The PDK used here is ASAP7 with modified .lib files: the timing, capacitance and power values were changed, while the .lef, .gds and wire RC files are unchanged. All results below are for the modified .lib, and differ from what the original PDK gives.

--- config.mk ---
export PLATFORM = asap7
export DESIGN_NAME = regfile_sb
export DESIGN_NICKNAME = d
export VERILOG_FILES = /design/src/rtl/regfile_sb_pkg.sv /design/src/rtl/regfile_bypass_mux.sv /design/src/rtl/regfile_sb.sv
export SDC_FILE = /design/constraint.sdc
export NUM_CORES = 2
export LEC_CHECK = 0
export BC_NLDM_LIB_FILES = /design/modified/asap7sc7p5t_AO_RVT_FF_nldm_211120.lib /design/modified/asap7sc7p5t_INVBUF_RVT_FF_nldm_220122.lib /design/modified/asap7sc7p5t_OA_RVT_FF_nldm_211120.lib /design/modified/asap7sc7p5t_SIMPLE_RVT_FF_nldm_211120.lib /design/modified/asap7sc7p5t_SEQ_RVT_FF_nldm_220123.lib
export BUFFER_PORTS_ARGS = -buffer_cell BUFx2_ASAP7_75t_R
export CORE_UTILIZATION = 25
export CORNER = BC
export CTS_BUF_LIST = BUFx16f_ASAP7_75t_R
export DETAILED_ROUTE_END_ITERATION = 16
export GPL_ROUTABILITY_DRIVEN = 0
export HOLD_SLACK_MARGIN = 5.0
export PLACE_DENSITY = 0.44
export SLEW_MARGIN = 20
export SYNTH_ARGS = -nofsm -noshare
export SYNTH_HDL_FRONTEND = slang
export SYNTH_HIERARCHICAL = 1
export SYNTH_MINIMUM_KEEP_SIZE = 0
export SYNTH_SLANG_ARGS = --single-unit
--- constraint.sdc ---
# times in ps, capacitances in fF
create_clock -name clk -period 9260 [get_ports clk]
set_input_delay 1852 -clock clk [delete_from_list [all_inputs] [get_ports clk]]
set_output_delay 1852 -clock clk [all_outputs]
set_load 1 [all_outputs]
--- src/rtl/regfile_sb_pkg.sv ---
// Shared sizing defaults and constants for the scoreboarded ID-stage register file.
package regfile_sb_pkg;

  localparam int unsigned REG_DATA_WIDTH = 64;
  localparam int unsigned REG_SIZE       = 32;
  localparam int unsigned REG_ADDR_WIDTH = $clog2(REG_SIZE);
  localparam int unsigned ZERO_REG       = 0;

endpackage

--- src/rtl/regfile_bypass_mux.sv ---
// Per-read-port operand select: x0 masking, write-port bypass (highest port wins), busy masking.
module regfile_bypass_mux
  import regfile_sb_pkg::*;
#(
  parameter int unsigned DATA_W = REG_DATA_WIDTH,
  parameter int unsigned ADDR_W = REG_ADDR_WIDTH,
  parameter int unsigned NUM_WR = 1
) (
  input  logic [ADDR_W-1:0]        rd_addr_i,
  input  logic [DATA_W-1:0]        stored_i,
  input  logic                     busy_i,
  input  logic [NUM_WR-1:0]        wr_en_i,
  input  logic [NUM_WR*ADDR_W-1:0] wr_addr_i,
  input  logic [NUM_WR*DATA_W-1:0] wr_data_i,
  output logic [DATA_W-1:0]        rd_data_o,
  output logic                     rd_busy_o
);

  logic              hit;
  logic [DATA_W-1:0] byp_data;

  // Later ports overwrite earlier matches, giving the highest index priority.
  always_comb begin
    hit      = 1'b0;
    byp_data = stored_i;
    for (int w = 0; w < NUM_WR; w++) begin
      if (wr_en_i[w] && (wr_addr_i[w*ADDR_W +: ADDR_W] == rd_addr_i)) begin
        hit      = 1'b1;
        byp_data = wr_data_i[w*DATA_W +: DATA_W];
      end
    end
  end

  always_comb begin
    rd_data_o = byp_data;
    rd_busy_o = busy_i && !hit;
    if (rd_addr_i == ADDR_W'(ZERO_REG)) begin
      rd_data_o = '0;
      rd_busy_o = 1'b0;
    end
  end

endmodule

--- src/rtl/regfile_sb.sv ---
// Multi-port integer register file with same-cycle write bypass and a pending-write scoreboard.
module regfile_sb
  import regfile_sb_pkg::*;
#(
  parameter  int unsigned DATA_W   = REG_DATA_WIDTH,
  parameter  int unsigned NUM_REGS = REG_SIZE,
  parameter  int unsigned NUM_RD   = 2,
  parameter  int unsigned NUM_WR   = 1,
  localparam int unsigned ADDR_W   = $clog2(NUM_REGS)
) (
  input  logic                     clk,
  input  logic                     reset,
  input  logic [NUM_RD*ADDR_W-1:0] rd_addr_i,
  output logic [NUM_RD*DATA_W-1:0] rd_data_o,
  output logic [NUM_RD-1:0]        rd_busy_o,
  input  logic [NUM_WR-1:0]        wr_en_i,
  input  logic [NUM_WR*ADDR_W-1:0] wr_addr_i,
  input  logic [NUM_WR*DATA_W-1:0] wr_data_i,
  input  logic                     iss_en_i,
  input  logic [ADDR_W-1:0]        iss_addr_i,
  input  logic                     flush_i,
  output logic [ADDR_W:0]          busy_cnt_o
);

  localparam int unsigned CNT_W = ADDR_W + 1;

  logic [DATA_W-1:0]   mem_q [NUM_REGS];
  logic [DATA_W-1:0]   mem_d [NUM_REGS];
  logic [NUM_REGS-1:0] busy_q;
  logic [NUM_REGS-1:0] busy_d;
  logic [CNT_W-1:0]    busy_cnt_q;

  function automatic logic [CNT_W-1:0] popcount(input logic [NUM_REGS-1:0] v);
    logic [CNT_W-1:0] c;
    c = '0;
    for (int i = 0; i < NUM_REGS; i++) c = c + CNT_W'(v[i]);
    return c;
  endfunction

  // Register writes: later ports applied last so port 1 wins on a collision.
  always_comb begin
    mem_d = mem_q;
    for (int w = 0; w < NUM_WR; w++) begin
      if (wr_en_i[w] && (wr_addr_i[w*ADDR_W +: ADDR_W] != ADDR_W'(ZERO_REG))) begin
        mem_d[wr_addr_i[w*ADDR_W +: ADDR_W]] = wr_data_i[w*DATA_W +: DATA_W];
      end
    end
    mem_d[ZERO_REG] = '0;
  end

  // Scoreboard: writeback clears, a same-cycle issue re-arms, flush overrides everything.
  always_comb begin
    busy_d = busy_q;
    for (int w = 0; w < NUM_WR; w++) begin
      if (wr_en_i[w]) busy_d[wr_addr_i[w*ADDR_W +: ADDR_W]] = 1'b0;
    end
    if (iss_en_i) busy_d[iss_addr_i] = 1'b1;
    if (flush_i) busy_d = '0;
    busy_d[ZERO_REG] = 1'b0;
  end

  always_ff @(posedge clk or posedge reset) begin
    if (reset) begin
      mem_q      <= '{default: '0};
      busy_q     <= '0;
      busy_cnt_q <= '0;
    end else begin
      mem_q      <= mem_d;
      busy_q     <= busy_d;
      busy_cnt_q <= popcount(busy_d);
    end
  end

  assign busy_cnt_o = busy_cnt_q;

  for (genvar p = 0; p < NUM_RD; p++) begin : g_rd
    logic [ADDR_W-1:0] addr;
    logic [DATA_W-1:0] data;
    logic              busy;

    assign addr = rd_addr_i[p*ADDR_W +: ADDR_W];

    regfile_bypass_mux #(
      .DATA_W (DATA_W),
      .ADDR_W (ADDR_W),
      .NUM_WR (NUM_WR)
    ) u_mux (
      .rd_addr_i (addr),
      .stored_i  (mem_q[addr]),
      .busy_i    (busy_q[addr]),
      .wr_en_i   (wr_en_i),
      .wr_addr_i (wr_addr_i),
      .wr_data_i (wr_data_i),
      .rd_data_o (data),
      .rd_busy_o (busy)
    );

    // Reads are blanked while reset is held so a pending bypass cannot leak out.
    assign rd_data_o[p*DATA_W +: DATA_W] = reset ? '0 : data;
    assign rd_busy_o[p]                  = reset ? 1'b0 : busy;
  end

endmodule

--- asap7_excerpts/config.mk ---
# Excerpt of asap7/config.mk
# A value set with ?= is a default, which the design's own settings replace.
export DONT_USE_CELLS          = *x1p*_ASAP7* *xp*_ASAP7*
export DONT_USE_CELLS          += SDF* ICG*
export IO_PLACER_H             ?= M4
export IO_PLACER_V             ?= M5
export MIN_ROUTING_LAYER       ?= M2
export MIN_CLK_ROUTING_LAYER   ?= M4
export MAX_ROUTING_LAYER       ?= M7
--- asap7_excerpts/tech.lef ---
# Excerpt of asap7/lef/asap7_tech_1x_201209.lef
LAYER M2
  TYPE ROUTING ;
  DIRECTION HORIZONTAL ;
  WIDTH 0.018 ;
  PITCH 0.045 0.036 ;
END M2
LAYER M3
  TYPE ROUTING ;
  DIRECTION VERTICAL ;
  PITCH 0.036 ;
  WIDTH 0.018 ;
END M3
LAYER M4
  TYPE ROUTING ;
  DIRECTION HORIZONTAL ;
  PITCH 0.048 ;
  WIDTH 0.024 ;
END M4
LAYER M5
  TYPE ROUTING ;
  DIRECTION VERTICAL ;
  PITCH 0.048 ;
  WIDTH 0.024 ;
END M5
LAYER M6
  TYPE ROUTING ;
  DIRECTION HORIZONTAL ;
  PITCH 0.064 ;
  WIDTH 0.032 ;
END M6
LAYER M7
  TYPE ROUTING ;
  DIRECTION VERTICAL ;
  PITCH 0.064 ;
  WIDTH 0.032 ;
  TYPE ROUTING ;
  DIRECTION VERTICAL ;
END M7
# Excerpt of asap7/lef/asap7sc7p5t_28_R_1x_220121a.lef
SITE asap7sc7p5t
  CLASS CORE ;
  SIZE 0.054 BY 0.270 ;
END asap7sc7p5t
--- asap7_excerpts/setRC.tcl ---
# Excerpt of asap7/setRC.tcl
# Resistance in kohm and capacitance in fF, per um of wire. Final timing uses extracted values instead.
set_layer_rc -layer M2 -resistance 4.62311E-02 -capacitance 1.84542E-01
set_layer_rc -layer M3 -resistance 3.63251E-02 -capacitance 1.53955E-01
set_layer_rc -layer M4 -resistance 2.03083E-02 -capacitance 1.89434E-01
set_layer_rc -layer M5 -resistance 1.93005E-02 -capacitance 1.71593E-01
set_layer_rc -layer M6 -resistance 1.18619E-02 -capacitance 1.76146E-01
set_layer_rc -layer M7 -resistance 1.25311E-02 -capacitance 1.47030E-01
set_wire_rc -signal -resistance 3.23151E-02 -capacitance 1.73323E-01
set_wire_rc -clock -resistance 5.13971E-02 -capacitance 1.44549E-01
--- asap7_excerpts/modified/cells.lib ---
/* Modified .lib (not the original ASAP7 values) */
/* An excerpt, not the whole library; the values are the modified ones that the flow read. It holds,
   for a selection of cell families, the type with the most instances after synthesis. Some cells of
   the worst setup path after layout are included. Some of that path's arcs have their delay table,
   with only the index points near the path's slews and loads. Of an arc's conditions, only those
   that set its delay on the path are kept. The other tables are samples, cut to their first index
   points. All files have the units and conditions of the first. Other cells, attributes and tables
   are omitted. */
/* /design/modified/asap7sc7p5t_AO_RVT_FF_nldm_211120.lib (modified) */
library (asap7sc7p5t_AO_RVT_FF_nldm_211120) {
  delay_model : table_lookup;
  capacitive_load_unit (1,ff);
  leakage_power_unit : "1pW";
  time_unit : "1ps";
  voltage_unit : "1V";
  nom_voltage : 0.77;
  lu_table_template (delay_template_7x7_x1) {
    variable_1 : input_net_transition;
    variable_2 : total_output_net_capacitance;
  }
  cell (AO21x1_ASAP7_75t_R) {
    area : 0.08748;
    leakage_power () {
      value : 100.058;
    }
    pin (Y) {
      direction : output;
      function : "(A1 * A2) + (B)";
    }
    pin (A1) {
      direction : input;
      capacitance : 0.78121;
      rise_capacitance : 0.78121;
      fall_capacitance : 0.770612;
    }
    pin (A2) {
      direction : input;
      capacitance : 0.799058;
      rise_capacitance : 0.799058;
      fall_capacitance : 0.798841;
    }
    pin (B) {
      direction : input;
      capacitance : 0.799423;
      rise_capacitance : 0.789791;
      fall_capacitance : 0.799423;
    }
  }
  cell (AO31x2_ASAP7_75t_R) {
    area : 0.23328;
    pin (Y) {
      direction : output;
      function : "(A1 * A2 * A3) + (B)";
      timing () {
        related_pin : "B";
        timing_sense : positive_unate;
        timing_type : combinational;
        when : "(A1 * A2 * !A3)";
        cell_fall (delay_template_7x7_x1) {
          index_1 ("10, 20");
          index_2 ("2.88, 5.76");
          values ( \
            "17.402, 21.0975", \
            "20.1455, 23.7909" \
          );
        }
      }
    }
    pin (A1) {
      direction : input;
      capacitance : 1.55813;
      rise_capacitance : 1.5375;
      fall_capacitance : 1.55813;
    }
    pin (A2) {
      direction : input;
      capacitance : 1.45866;
      rise_capacitance : 1.45866;
      fall_capacitance : 1.4566;
    }
    pin (A3) {
      direction : input;
      capacitance : 1.44598;
      rise_capacitance : 1.44598;
      fall_capacitance : 1.444;
    }
    pin (B) {
      direction : input;
      capacitance : 1.25492;
      rise_capacitance : 1.25492;
      fall_capacitance : 1.25407;
    }
  }
}
/* /design/modified/asap7sc7p5t_INVBUF_RVT_FF_nldm_220122.lib (modified) */
library (asap7sc7p5t_INVBUF_RVT_FF_nldm_211120) {
  lu_table_template (delay_template_7x7_x1) {
    variable_1 : input_net_transition;
    variable_2 : total_output_net_capacitance;
  }
  cell (BUFx24_ASAP7_75t_R) {
    area : 0.4374;
    pin (Y) {
      direction : output;
      function : "A";
      timing () {
        related_pin : "A";
        timing_sense : positive_unate;
        timing_type : combinational;
        cell_fall (delay_template_7x7_x1) {
          index_1 ("40, 80, 160");
          index_2 ("46.08, 92.16");
          values ( \
            "32.4812, 39.0655", \
            "40.4965, 47.2666", \
            "51.8271, 58.7744" \
          );
        }
      }
    }
    pin (A) {
      direction : input;
      capacitance : 3.28526;
      rise_capacitance : 3.28526;
      fall_capacitance : 3.28109;
    }
  }
  cell (BUFx2_ASAP7_75t_R) {
    area : 0.0729;
    leakage_power () {
      value : 139.166;
    }
    pin (Y) {
      direction : output;
      function : "A";
    }
    pin (A) {
      direction : input;
      capacitance : 0.727073;
      rise_capacitance : 0.727073;
      fall_capacitance : 0.72665;
    }
  }
  cell (INVx1_ASAP7_75t_R) {
    area : 0.04374;
    leakage_power () {
      value : 35.8778;
    }
    pin (Y) {
      direction : output;
      function : "!A";
      timing () {
        related_pin : "A";
        timing_sense : negative_unate;
        timing_type : combinational;
        cell_rise (delay_template_7x7_x1) {
          index_1 ("5, 10");
          index_2 ("0.72, 1.44");
          values ( \
            "5.40546, 7.46082", \
            "6.94372, 9.21103" \
          );
        }
      }
    }
    pin (A) {
      direction : input;
      capacitance : 0.840971;
      rise_capacitance : 0.840924;
      fall_capacitance : 0.840971;
    }
  }
}
/* /design/modified/asap7sc7p5t_OA_RVT_FF_nldm_211120.lib (modified) */
library (asap7sc7p5t_OA_RVT_FF_nldm_211120) {
  lu_table_template (delay_template_7x7_x1) {
    variable_1 : input_net_transition;
    variable_2 : total_output_net_capacitance;
  }
  power_lut_template (power_template_7x7_x1) {
    variable_1 : input_transition_time;
    variable_2 : total_output_net_capacitance;
  }
  cell (OA211x2_ASAP7_75t_R) {
    area : 0.11664;
    pin (Y) {
      direction : output;
      function : "(A1 * B * C) + (A2 * B * C)";
      timing () {
        related_pin : "C";
        timing_sense : positive_unate;
        timing_type : combinational;
        when : "(A1 * A2 * B)";
        cell_fall (delay_template_7x7_x1) {
          index_1 ("80, 160");
          index_2 ("1.44, 2.88");
          values ( \
            "66.4365, 70.4817", \
            "89.1946, 93.6448" \
          );
        }
      }
    }
    pin (A1) {
      direction : input;
      capacitance : 0.557401;
      rise_capacitance : 0.552738;
      fall_capacitance : 0.557401;
    }
    pin (A2) {
      direction : input;
      capacitance : 0.587532;
      rise_capacitance : 0.587169;
      fall_capacitance : 0.587532;
    }
    pin (B) {
      direction : input;
      capacitance : 0.450128;
      rise_capacitance : 0.450128;
      fall_capacitance : 0.4432;
    }
    pin (C) {
      direction : input;
      capacitance : 0.460679;
      rise_capacitance : 0.460679;
      fall_capacitance : 0.452316;
    }
  }
  cell (OA21x2_ASAP7_75t_R) {
    area : 0.10206;
    leakage_power () {
      value : 176.406;
    }
    pin (Y) {
      direction : output;
      function : "(A1 * B) + (A2 * B)";
      internal_power () {
        related_pin : "B";
        when : "(!A1 * A2)";
        rise_power (power_template_7x7_x1) {
          index_1 ("5, 10, 20");
          index_2 ("1.44, 2.88");
          values ( \
            "0.291852, 0.305358", \
            "0.283921, 0.296531", \
            "0.277529, 0.286552" \
          );
        }
      }
    }
    pin (A1) {
      direction : input;
      capacitance : 0.636908;
      rise_capacitance : 0.628424;
      fall_capacitance : 0.636908;
    }
    pin (A2) {
      direction : input;
      capacitance : 0.667945;
      rise_capacitance : 0.667945;
      fall_capacitance : 0.667874;
    }
    pin (B) {
      direction : input;
      capacitance : 0.655411;
      rise_capacitance : 0.655411;
      fall_capacitance : 0.64813;
    }
  }
}
/* /design/modified/asap7sc7p5t_SIMPLE_RVT_FF_nldm_211120.lib (modified) */
library (asap7sc7p5t_SIMPLE_RVT_FF_nldm_250407) {
  lu_table_template (delay_template_7x7) {
    variable_1 : input_net_transition;
    variable_2 : total_output_net_capacitance;
  }
  power_lut_template (power_template_7x7) {
    variable_1 : input_transition_time;
    variable_2 : total_output_net_capacitance;
  }
  cell (AND2x2_ASAP7_75t_R) {
    area : 0.08748;
    cell_leakage_power : 128.859;
    leakage_power () {
      value : 128.859;
    }
    pin (Y) {
      direction : output;
      function : "(A * B)";
      timing () {
        related_pin : "A";
        timing_sense : positive_unate;
        timing_type : combinational;
        cell_fall (delay_template_7x7) {
          index_1 ("10, 20");
          index_2 ("2.88, 5.76, 11.52");
          values ( \
            "18.5586, 22.36, 29.2778", \
            "21.8524, 25.6578, 32.5892" \
          );
        }
      }
    }
    pin (A) {
      direction : input;
      capacitance : 0.605114;
      rise_capacitance : 0.605114;
      fall_capacitance : 0.593033;
    }
    pin (B) {
      direction : input;
      capacitance : 0.617402;
      rise_capacitance : 0.616469;
      fall_capacitance : 0.617402;
    }
  }
  cell (FAx1_ASAP7_75t_R) {
    area : 0.20412;
    cell_leakage_power : 123.615;
    leakage_power () {
      value : 123.615;
    }
    pin (CON) {
      direction : output;
      function : "(!A * !B) + (!A * !CI) + (!B * !CI)";
      timing () {
        related_pin : "A";
        timing_sense : negative_unate;
        timing_type : combinational;
        cell_rise (delay_template_7x7) {
          index_1 ("5, 10");
          index_2 ("0.72, 1.44, 2.88");
          values ( \
            "20.7882, 26.3825, 37.448", \
            "22.7926, 28.4056, 39.504" \
          );
        }
      }
    }
    pin (SN) {
      direction : output;
      function : "(A * B * !CI) + (A * !B * CI) + (!A * B * CI) + (!A * !B * !CI)";
    }
    pin (A) {
      direction : input;
      capacitance : 2.12501;
      rise_capacitance : 2.12501;
      fall_capacitance : 2.12306;
    }
    pin (B) {
      direction : input;
      capacitance : 2.33166;
      rise_capacitance : 2.32826;
      fall_capacitance : 2.33166;
    }
    pin (CI) {
      direction : input;
      capacitance : 1.71734;
      rise_capacitance : 1.715;
      fall_capacitance : 1.71734;
    }
  }
  cell (NAND2x1_ASAP7_75t_R) {
    area : 0.08748;
    cell_leakage_power : 72.2926;
    leakage_power () {
      value : 72.2926;
    }
    pin (Y) {
      direction : output;
      function : "(!A) + (!B)";
      timing () {
        related_pin : "A";
        timing_sense : negative_unate;
        timing_type : combinational;
        cell_rise (delay_template_7x7) {
          index_1 ("5, 10, 20");
          index_2 ("0.72, 1.44, 2.88");
          values ( \
            "6.4366, 8.09848, 11.3289", \
            "7.797, 9.46881, 12.7212", \
            "10.2043, 12.1934, 15.5741" \
          );
        }
      }
      internal_power () {
        related_pin : "B";
        rise_power (power_template_7x7) {
          index_1 ("5, 10, 20");
          index_2 ("0.72, 1.44, 2.88");
          values ( \
            "0.225323, 0.246351, 0.265591", \
            "0.205508, 0.223752, 0.244972", \
            "0.198503, 0.209417, 0.224059" \
          );
        }
      }
    }
    pin (A) {
      direction : input;
      capacitance : 1.24083;
      rise_capacitance : 1.24083;
      fall_capacitance : 1.20211;
    }
    pin (B) {
      direction : input;
      capacitance : 1.24263;
      rise_capacitance : 1.24078;
      fall_capacitance : 1.24263;
    }
  }
  cell (NOR2x1_ASAP7_75t_R) {
    area : 0.08748;
    cell_leakage_power : 66.057;
    leakage_power () {
      value : 66.057;
    }
    pin (Y) {
      direction : output;
      function : "(!A * !B)";
      timing () {
        related_pin : "A";
        timing_sense : negative_unate;
        timing_type : combinational;
        cell_rise (delay_template_7x7) {
          index_1 ("5, 10, 20");
          index_2 ("0.72, 1.44, 2.88");
          values ( \
            "6.31528, 8.07355, 11.5125", \
            "7.44964, 9.26403, 12.7202", \
            "8.91106, 11.0743, 14.9147" \
          );
        }
      }
    }
    pin (A) {
      direction : input;
      capacitance : 1.24196;
      rise_capacitance : 1.20013;
      fall_capacitance : 1.24196;
    }
    pin (B) {
      direction : input;
      capacitance : 1.25878;
      rise_capacitance : 1.25878;
      fall_capacitance : 1.25654;
    }
  }
  cell (OR4x1_ASAP7_75t_R) {
    area : 0.10206;
    cell_leakage_power : 64.8756;
    leakage_power () {
      value : 64.8756;
    }
    pin (Y) {
      direction : output;
      function : "(A) + (B) + (C) + (D)";
      timing () {
        related_pin : "A";
        timing_sense : positive_unate;
        timing_type : combinational;
        cell_rise (delay_template_7x7) {
          index_1 ("5, 10, 20");
          index_2 ("0.72, 1.44, 2.88");
          values ( \
            "8.35735, 10.0829, 13.3191", \
            "9.55147, 11.2791, 14.5248", \
            "11.1975, 12.9596, 16.2329" \
          );
        }
      }
    }
    pin (A) {
      direction : input;
      capacitance : 0.762039;
      rise_capacitance : 0.762039;
      fall_capacitance : 0.760241;
    }
    pin (B) {
      direction : input;
      capacitance : 0.711828;
      rise_capacitance : 0.698487;
      fall_capacitance : 0.711828;
    }
    pin (C) {
      direction : input;
      capacitance : 0.710307;
      rise_capacitance : 0.695613;
      fall_capacitance : 0.710307;
    }
    pin (D) {
      direction : input;
      capacitance : 0.731314;
      rise_capacitance : 0.715337;
      fall_capacitance : 0.731314;
    }
  }
  cell (TIEHIx1_ASAP7_75t_R) {
    area : 0.04374;
    cell_leakage_power : 0.864846;
    leakage_power () {
      value : 0.864846;
    }
    pin (H) {
      direction : output;
      function : "1";
    }
  }
  cell (XNOR2x2_ASAP7_75t_R) {
    area : 0.16038;
    cell_leakage_power : 185.238;
    leakage_power () {
      value : 185.238;
    }
    pin (Y) {
      direction : output;
      function : "(A * B) + (!A * !B)";
      timing () {
        related_pin : "A";
        timing_sense : non_unate;
        timing_type : combinational;
        cell_rise (delay_template_7x7) {
          index_1 ("5, 10, 20");
          index_2 ("1.44, 2.88");
          values ( \
            "32.1397, 35.6542", \
            "33.9306, 37.4534", \
            "37.065, 40.5833" \
          );
        }
      }
    }
    pin (A) {
      direction : input;
      capacitance : 1.24458;
      rise_capacitance : 1.2372;
      fall_capacitance : 1.24458;
    }
    pin (B) {
      direction : input;
      capacitance : 1.16649;
      rise_capacitance : 1.16649;
      fall_capacitance : 1.05595;
    }
  }
}
/* /design/modified/asap7sc7p5t_SEQ_RVT_FF_nldm_220123.lib (modified) */
library (asap7sc7p5t_SEQ_RVT_FF_nldm_220123) {
  lu_table_template (delay_template_7x7) {
    variable_1 : input_net_transition;
    variable_2 : total_output_net_capacitance;
  }
  power_lut_template (passive_power_template_7x1) {
    variable_1 : input_transition_time;
  }
  cell (DFFASRHQNx1_ASAP7_75t_R) {
    area : 0.37908;
    leakage_power () {
      value : 316.514;
    }
    pin (QN) {
      direction : output;
      function : "IQN";
      timing () {
        related_pin : "CLK";
        timing_sense : non_unate;
        timing_type : rising_edge;
        cell_rise (delay_template_7x7) {
          index_1 ("5, 10, 20");
          index_2 ("0.72, 1.44, 2.88");
          values ( \
            "58.7408, 64.3565, 73.6256", \
            "61.1498, 66.7816, 76.0551", \
            "65.4552, 71.0876, 80.3603" \
          );
        }
      }
    }
    pin (CLK) {
      direction : input;
      capacitance : 0.548436;
      rise_capacitance : 0.548436;
      fall_capacitance : 0.548224;
      internal_power () {
        when : "(!D * !RESETN * !SETN * !QN)";
        rise_power (passive_power_template_7x1) {
          index_1 ("5, 10, 20");
          values ( \
            "0.35457, 0.34944, 0.34447" \
          );
        }
      }
    }
    pin (D) {
      direction : input;
      capacitance : 0.679538;
      rise_capacitance : 0.679538;
      fall_capacitance : 0.676357;
    }
    pin (RESETN) {
      direction : input;
      capacitance : 0.875171;
      rise_capacitance : 0.875171;
      fall_capacitance : 0.87233;
    }
    pin (SETN) {
      direction : input;
      capacitance : 1.26926;
      rise_capacitance : 1.2667;
      fall_capacitance : 1.26926;
    }
    ff (IQN,IQNN) {
      clear : "!SETN";
      clocked_on : "CLK";
      next_state : "!D";
      preset : "!RESETN";
    }
  }
}
Results with the modified .lib:
Use of the excerpt's cells after synthesis
Instances and area
  NAND2x1: count 2910, total area 254.567 µm²
  OA21x2: count 2699, total area 275.460 µm²
  DFFASRHQNx1: count 2020, total area 765.742 µm²
  OA211x2: count 1489, total area 173.677 µm²
  BUFx2: count 1489, total area 108.548 µm²
  AO21x1: count 1143, total area 99.990 µm²
  INVx1: count 1041, total area 45.533 µm²
  AND2x2: count 344, total area 30.093 µm²
  NOR2x1: count 193, total area 16.884 µm²
  OR4x1: count 145, total area 14.799 µm²
  AO31x2: count 70, total area 16.330 µm²
  FAx1: count 24, total area 4.899 µm²
  XNOR2x2: count 7, total area 1.123 µm²
  TIEHIx1: count 1, total area 0.044 µm²
  types not in the excerpt (25): count 1220, total area 156.677 µm²
  total: count 14795, total area 1964.363 µm²

Slew, load and delay along the final worst setup path
With extracted wires. A load is pins plus wire; the timer also models wire resistance, so a delay can differ from the table's value at that load.
Start of the path
  path kind: input to output
  arrival at the input port: 1852.0 ps
Arcs
  BUFx8: timing arc A -> Y, edge in and out fall -> fall, input wire delay 0.1 ps, slew at the input 0.4 ps, load 6.96 fF, cell delay 15.0 ps
  BUFx3: timing arc A -> Y, edge in and out fall -> fall, input wire delay 1.8 ps, slew at the input 11.4 ps, load 36.67 fF, cell delay 29.2 ps
  BUFx3: timing arc A -> Y, edge in and out fall -> fall, input wire delay 18.6 ps, slew at the input 85.4 ps, load 51.64 fF, cell delay 43.4 ps
  BUFx6f: timing arc A -> Y, edge in and out fall -> fall, input wire delay 22.0 ps, slew at the input 114.3 ps, load 89.29 fF, cell delay 41.0 ps
  BUFx6f: timing arc A -> Y, edge in and out fall -> fall, input wire delay 46.4 ps, slew at the input 159.4 ps, load 28.78 fF, cell delay 38.1 ps
  BUFx24: timing arc A -> Y, edge in and out fall -> fall, input wire delay 12.3 ps, slew at the input 49.8 ps, load 61.31 fF, cell delay 30.0 ps
  BUFx3: timing arc A -> Y, edge in and out fall -> fall, input wire delay 50.6 ps, slew at the input 159.3 ps, load 43.81 fF, cell delay 57.7 ps
  BUFx3: timing arc A -> Y, edge in and out fall -> fall, input wire delay 9.9 ps, slew at the input 84.6 ps, load 64.35 fF, cell delay 49.7 ps
  OA211x2: timing arc C -> Y, edge in and out fall -> fall, input wire delay 33.7 ps, slew at the input 150.2 ps, load 0.75 fF, cell delay 84.3 ps
  OA21x2: timing arc A2 -> Y, edge in and out fall -> fall, input wire delay 0.0 ps, slew at the input 17.7 ps, load 1.32 fF, cell delay 26.5 ps
  OA221x2: timing arc A2 -> Y, edge in and out fall -> fall, input wire delay 0.1 ps, slew at the input 14.0 ps, load 2.04 fF, cell delay 39.3 ps
  AO31x2: timing arc B -> Y, edge in and out fall -> fall, input wire delay 0.4 ps, slew at the input 19.5 ps, load 3.13 fF, cell delay 19.9 ps
  AND2x2: timing arc A -> Y, edge in and out fall -> fall, input wire delay 1.1 ps, slew at the input 14.3 ps, load 4.31 fF, cell delay 21.0 ps
  AO21x2: timing arc A2 -> Y, edge in and out fall -> fall, input wire delay 2.2 ps, slew at the input 19.3 ps, load 0.72 fF, cell delay 18.7 ps
  AND2x2: timing arc B -> Y, edge in and out fall -> fall, input wire delay 0.1 ps, slew at the input 11.2 ps, load 1.17 fF, cell delay 15.3 ps
  BUFx2: timing arc A -> Y, edge in and out fall -> fall, input wire delay 0.2 ps, slew at the input 13.0 ps, load 1.24 fF, cell delay 14.2 ps
End of the path
  data arrival time: 2595.0 ps
  data required time: 7408.0 ps
  slack: 4813.0 ps

Results with the modified .lib:
==> run_results.csv <==
group,metric,value,unit
run_status,status,"finished, violations left",
run_status,violations,"max-slew violations",
routing,routed_wl,79590,microns
setup_path,cp_cell_sequence,"BUFx8 -> BUFx3 -> BUFx3 -> BUFx6f -> BUFx6f -> BUFx24 -> BUFx3 -> BUFx3 -> OA211x2 -> OA21x2 -> OA221x2 -> AO31x2 -> AND2x2 -> AO21x2 -> AND2x2 -> BUFx2",
final_layout,finalNetCount,15960,
power,p_leak,1.513,uW
synth,synth_top_area_cell,"DFFASRHQNx1",
power,power.density,548.3,nW/um^2
setup_path,crit_family,"buffers and inverters",
clock_tree,cts_tree,"done",
final_layout,syn2layout_area_growth,5.481,%
min_path,min_from,"mem_q[1880]",
final_layout,final_common_cell,"NAND2x1",
setup_path,arrival,2595,ps
clock_tree,cts_setup_buffers,0,
timing,hold_violations,0,
timing,drv_slew,37,
timing,fin_worst_skew,4.990,ps
setup_path,end_kind,"output pin",
final_layout,num-fill-cells,35340,
placed_design,port_buffers,223,
die,ios,225,
global_routing,grt_use_total,11.02,%
setup_path,critPathLaunchType,"input port",
setup_path,startpoint,"rd_addr_i[0]",
timing,period_share,48.02,%
power,vdd_drop_max,0.0002586,V
clock_tree,cts-root-buf,"BUFx16f",
setup_path,critical_path_class,"in -> out",
clock_tree,ctsResizeCount,0,
timing,min_period,4447,ps
final_layout,diodes,0,
global_routing,grt_pass1_wl,104500,microns
synth,synth_area_leaders,"DFFASRHQNx1, OA21x2, NAND2x1",
synth,ys_ff_latch,2020,
timing,rsz0062_at_grt,"no",
clock_tree,htreeDepth,3,
routing,route.detailed.drc,0,
clock_tree,clk_pin_slew,16,ps
setup_path,cp_max_fo,78,
timing,tightest_slew,360.2,ps
run,maxCapViolations,0,
routing,wl_per_cell,4.661,microns
routing,firstDrtPassIters,6,
clock_tree,clk-insertion-delay-late,103,ps
clock_tree,numCtsBuffers,104,
synth,synth-async-reset-ratio,100.0,%
routing,drtIter0Drc,4566,
timing,max_slew_margin,-12.58,%
setup_path,required,7408,ps
routing,wl_m3,37800,microns
clock_tree,cts_hold_buf,0,
final_layout,drive_gt1_share,36.30,%
die,rows,328,
timing,fmax,224.9,MHz
die,core,7848,sq um
setup_path,cp_slowest_cell,"OA211x2",
setup_path,cpPeakStageDelay,84,ps
clock_tree,clockBufferDepth,4,
routing,ant_nets,0,
timing,fin_setup_tns,0,ps
die,die_y,90.64,microns
placed_design,hpwlAfterDp,44340,microns
clock_tree,cts.sinks,2020,
die,die-area,8216,sq um
final_layout,layout_common_cells,"NAND2x1, OA21x2, DFFASRHQNx1, TIEHIx1, OA211x2",
final_layout,utilization,26.40,%
synth,seq_area_frac_synth,38.98,%
setup_path,critPathBufInv,9,
synth,yosysWarnings,34,
routing,wl_m4,7998,microns
synth,synth_top_area_share,38.98,%
routing,wl_m2,32580,microns
routing,vias,162600,
die,die_w,90.64,microns
setup_path,crit_top_cell,"BUFx3",
global_routing,grt-ovfl-total,0,
synth,synth_cells,14800,
synth,avgSynthCellArea,0.1328,sq um
timing,finalSetupViolations,0,
global_routing,grt_pass1_vias,127600,
min_path,worstHoldPathType,"reg -> reg",
routing,viasPerCell,9.523,
synth,synth_cell_types,39,
synth,synth_flop_cell,"DFFASRHQNx1",
setup_path,rr_startpoint,"busy_q[26]",
synth,netlist_area,1964,sq um
global_routing,grt_max_degree,117,
die,start_util,25.03,%
-- per-layer routing --
| metal | part of all wire, % | GRT usage (%) | up-vias |
|---|---|---|---|
| M5 | 1.5 | 1.105 | 12 |
| M2 | 41 | 27.40 | 99880 |
| M7 | 0.0038 | 0.005307 | - |
| M4 | 10 | 3.000 | 658 |
| M3 | 47 | 22.06 | 10920 |
| M1 | - | - | 51150 |
| M6 | 0.059 | 0.05840 | 4 |
-- tightest hold or removal path, cell delays in order (launching register included) --
cell,delay [ps]
DFFASRHQNx1,70
NAND2x1,7
OA21x2,15
-- per-stage QoR --
step                      area [sq um]  instances  hold slack (ps)  power [uW]  setup slack (ps)
after detailed placement          2017      16860            69.92       901.7              4910
after CTS                         2059      17050            70.69        1132              4912
after floorplan                   2053      16810            68.96       888.9              3241
after global placement            2013      16850            70.20       901.6              4917
after global routing              2072      17080            71.56        1164              4832
final                             2072      17080            70.46        1136              4813
-- cells in the mapped netlist, types with 2 or more instances --
library cell and count:
AND2x2 344, AND3x1 142, AND4x1 120, AND4x2 10, AO21x1 1143, AO21x2 120
AO221x1 260, AO31x2 70, AOI21x1 3, BUFx12f 3, BUFx2 1489, BUFx3 82
BUFx4f 14, BUFx6f 50, DFFASRHQNx1 2020, FAx1 24, INVx1 1041, MAJx2 2
NAND2x1 2910, NOR2x1 193, OA211x2 1489, OA21x2 2699, OA221x2 130, OA33x2 60
OAI21x1 121, OR2x2 67, OR3x1 19, OR4x1 145, OR5x1 2, XNOR2x1 6
XNOR2x2 7, XOR2x2 3
-- area by class of cell --
cell class | instances | area, sq um | share of cell area, %
Sequential cell | 2020 | 765.7 | 36.96
Tie cell | 2021 | 88.40 | 4.266
Tap cell | 1151 | 33.56 | 1.620
Clock inverter | 72 | 4.695 | 0.2266
Timing Repair Buffer | 564 | 66.38 | 3.204
Clock buffer | 114 | 36.57 | 1.765
Multi-Input combinational cell | 10090 | 1031 | 49.74
Inverter | 1042 | 45.97 | 2.219
-- power breakdown --
group / leakage (uW) / switching [uW] / total (uW) / internal [uW]
Sequential: 0.410 / 64.2 / 480 / 416
Clock: 0.0625 / 142 / 234 / 92.6
Combinational: 1.04 / 184 / 422 / 236
-- sequential cells by signal (all words and copies together) (netlist names) --
| name | cells |
|---|---|
| busy_q | 31 |
| mem_q | 1984 |
| busy_cnt_o | 5 |
-- logic make-up (layout without fill, tap and decap cells) --
family	count (synthesis)	in the layout	share of synthesized area, %
flops	2020	2020	38.98
fa+ha+maj	26	26	0.2627
compound gates	6097	6097	34.08
simple gates	3954	3954	17.83
xor+xnor	16	16	0.1351
buf+inv	2680	1792	8.707
other cells	2	2021	0.004453
-- path summary, 6_finish.rpt --
path | end | slack (ps) | cells after the start
setup / recovery | rd_data_o[33] | 4813 | 16
hold / removal | mem_q[1880] | 70 | 2
setup reg to reg | busy_cnt_o[2] | 8410 | 19
hold reg to reg | mem_q[1880] | 70 | 2
max in group asynchronous | mem_q[670] | 7102 | 7
min in group asynchronous | mem_q[455] | 1733 | 2
No activity file was read; power rests on OpenSTA's default activity.
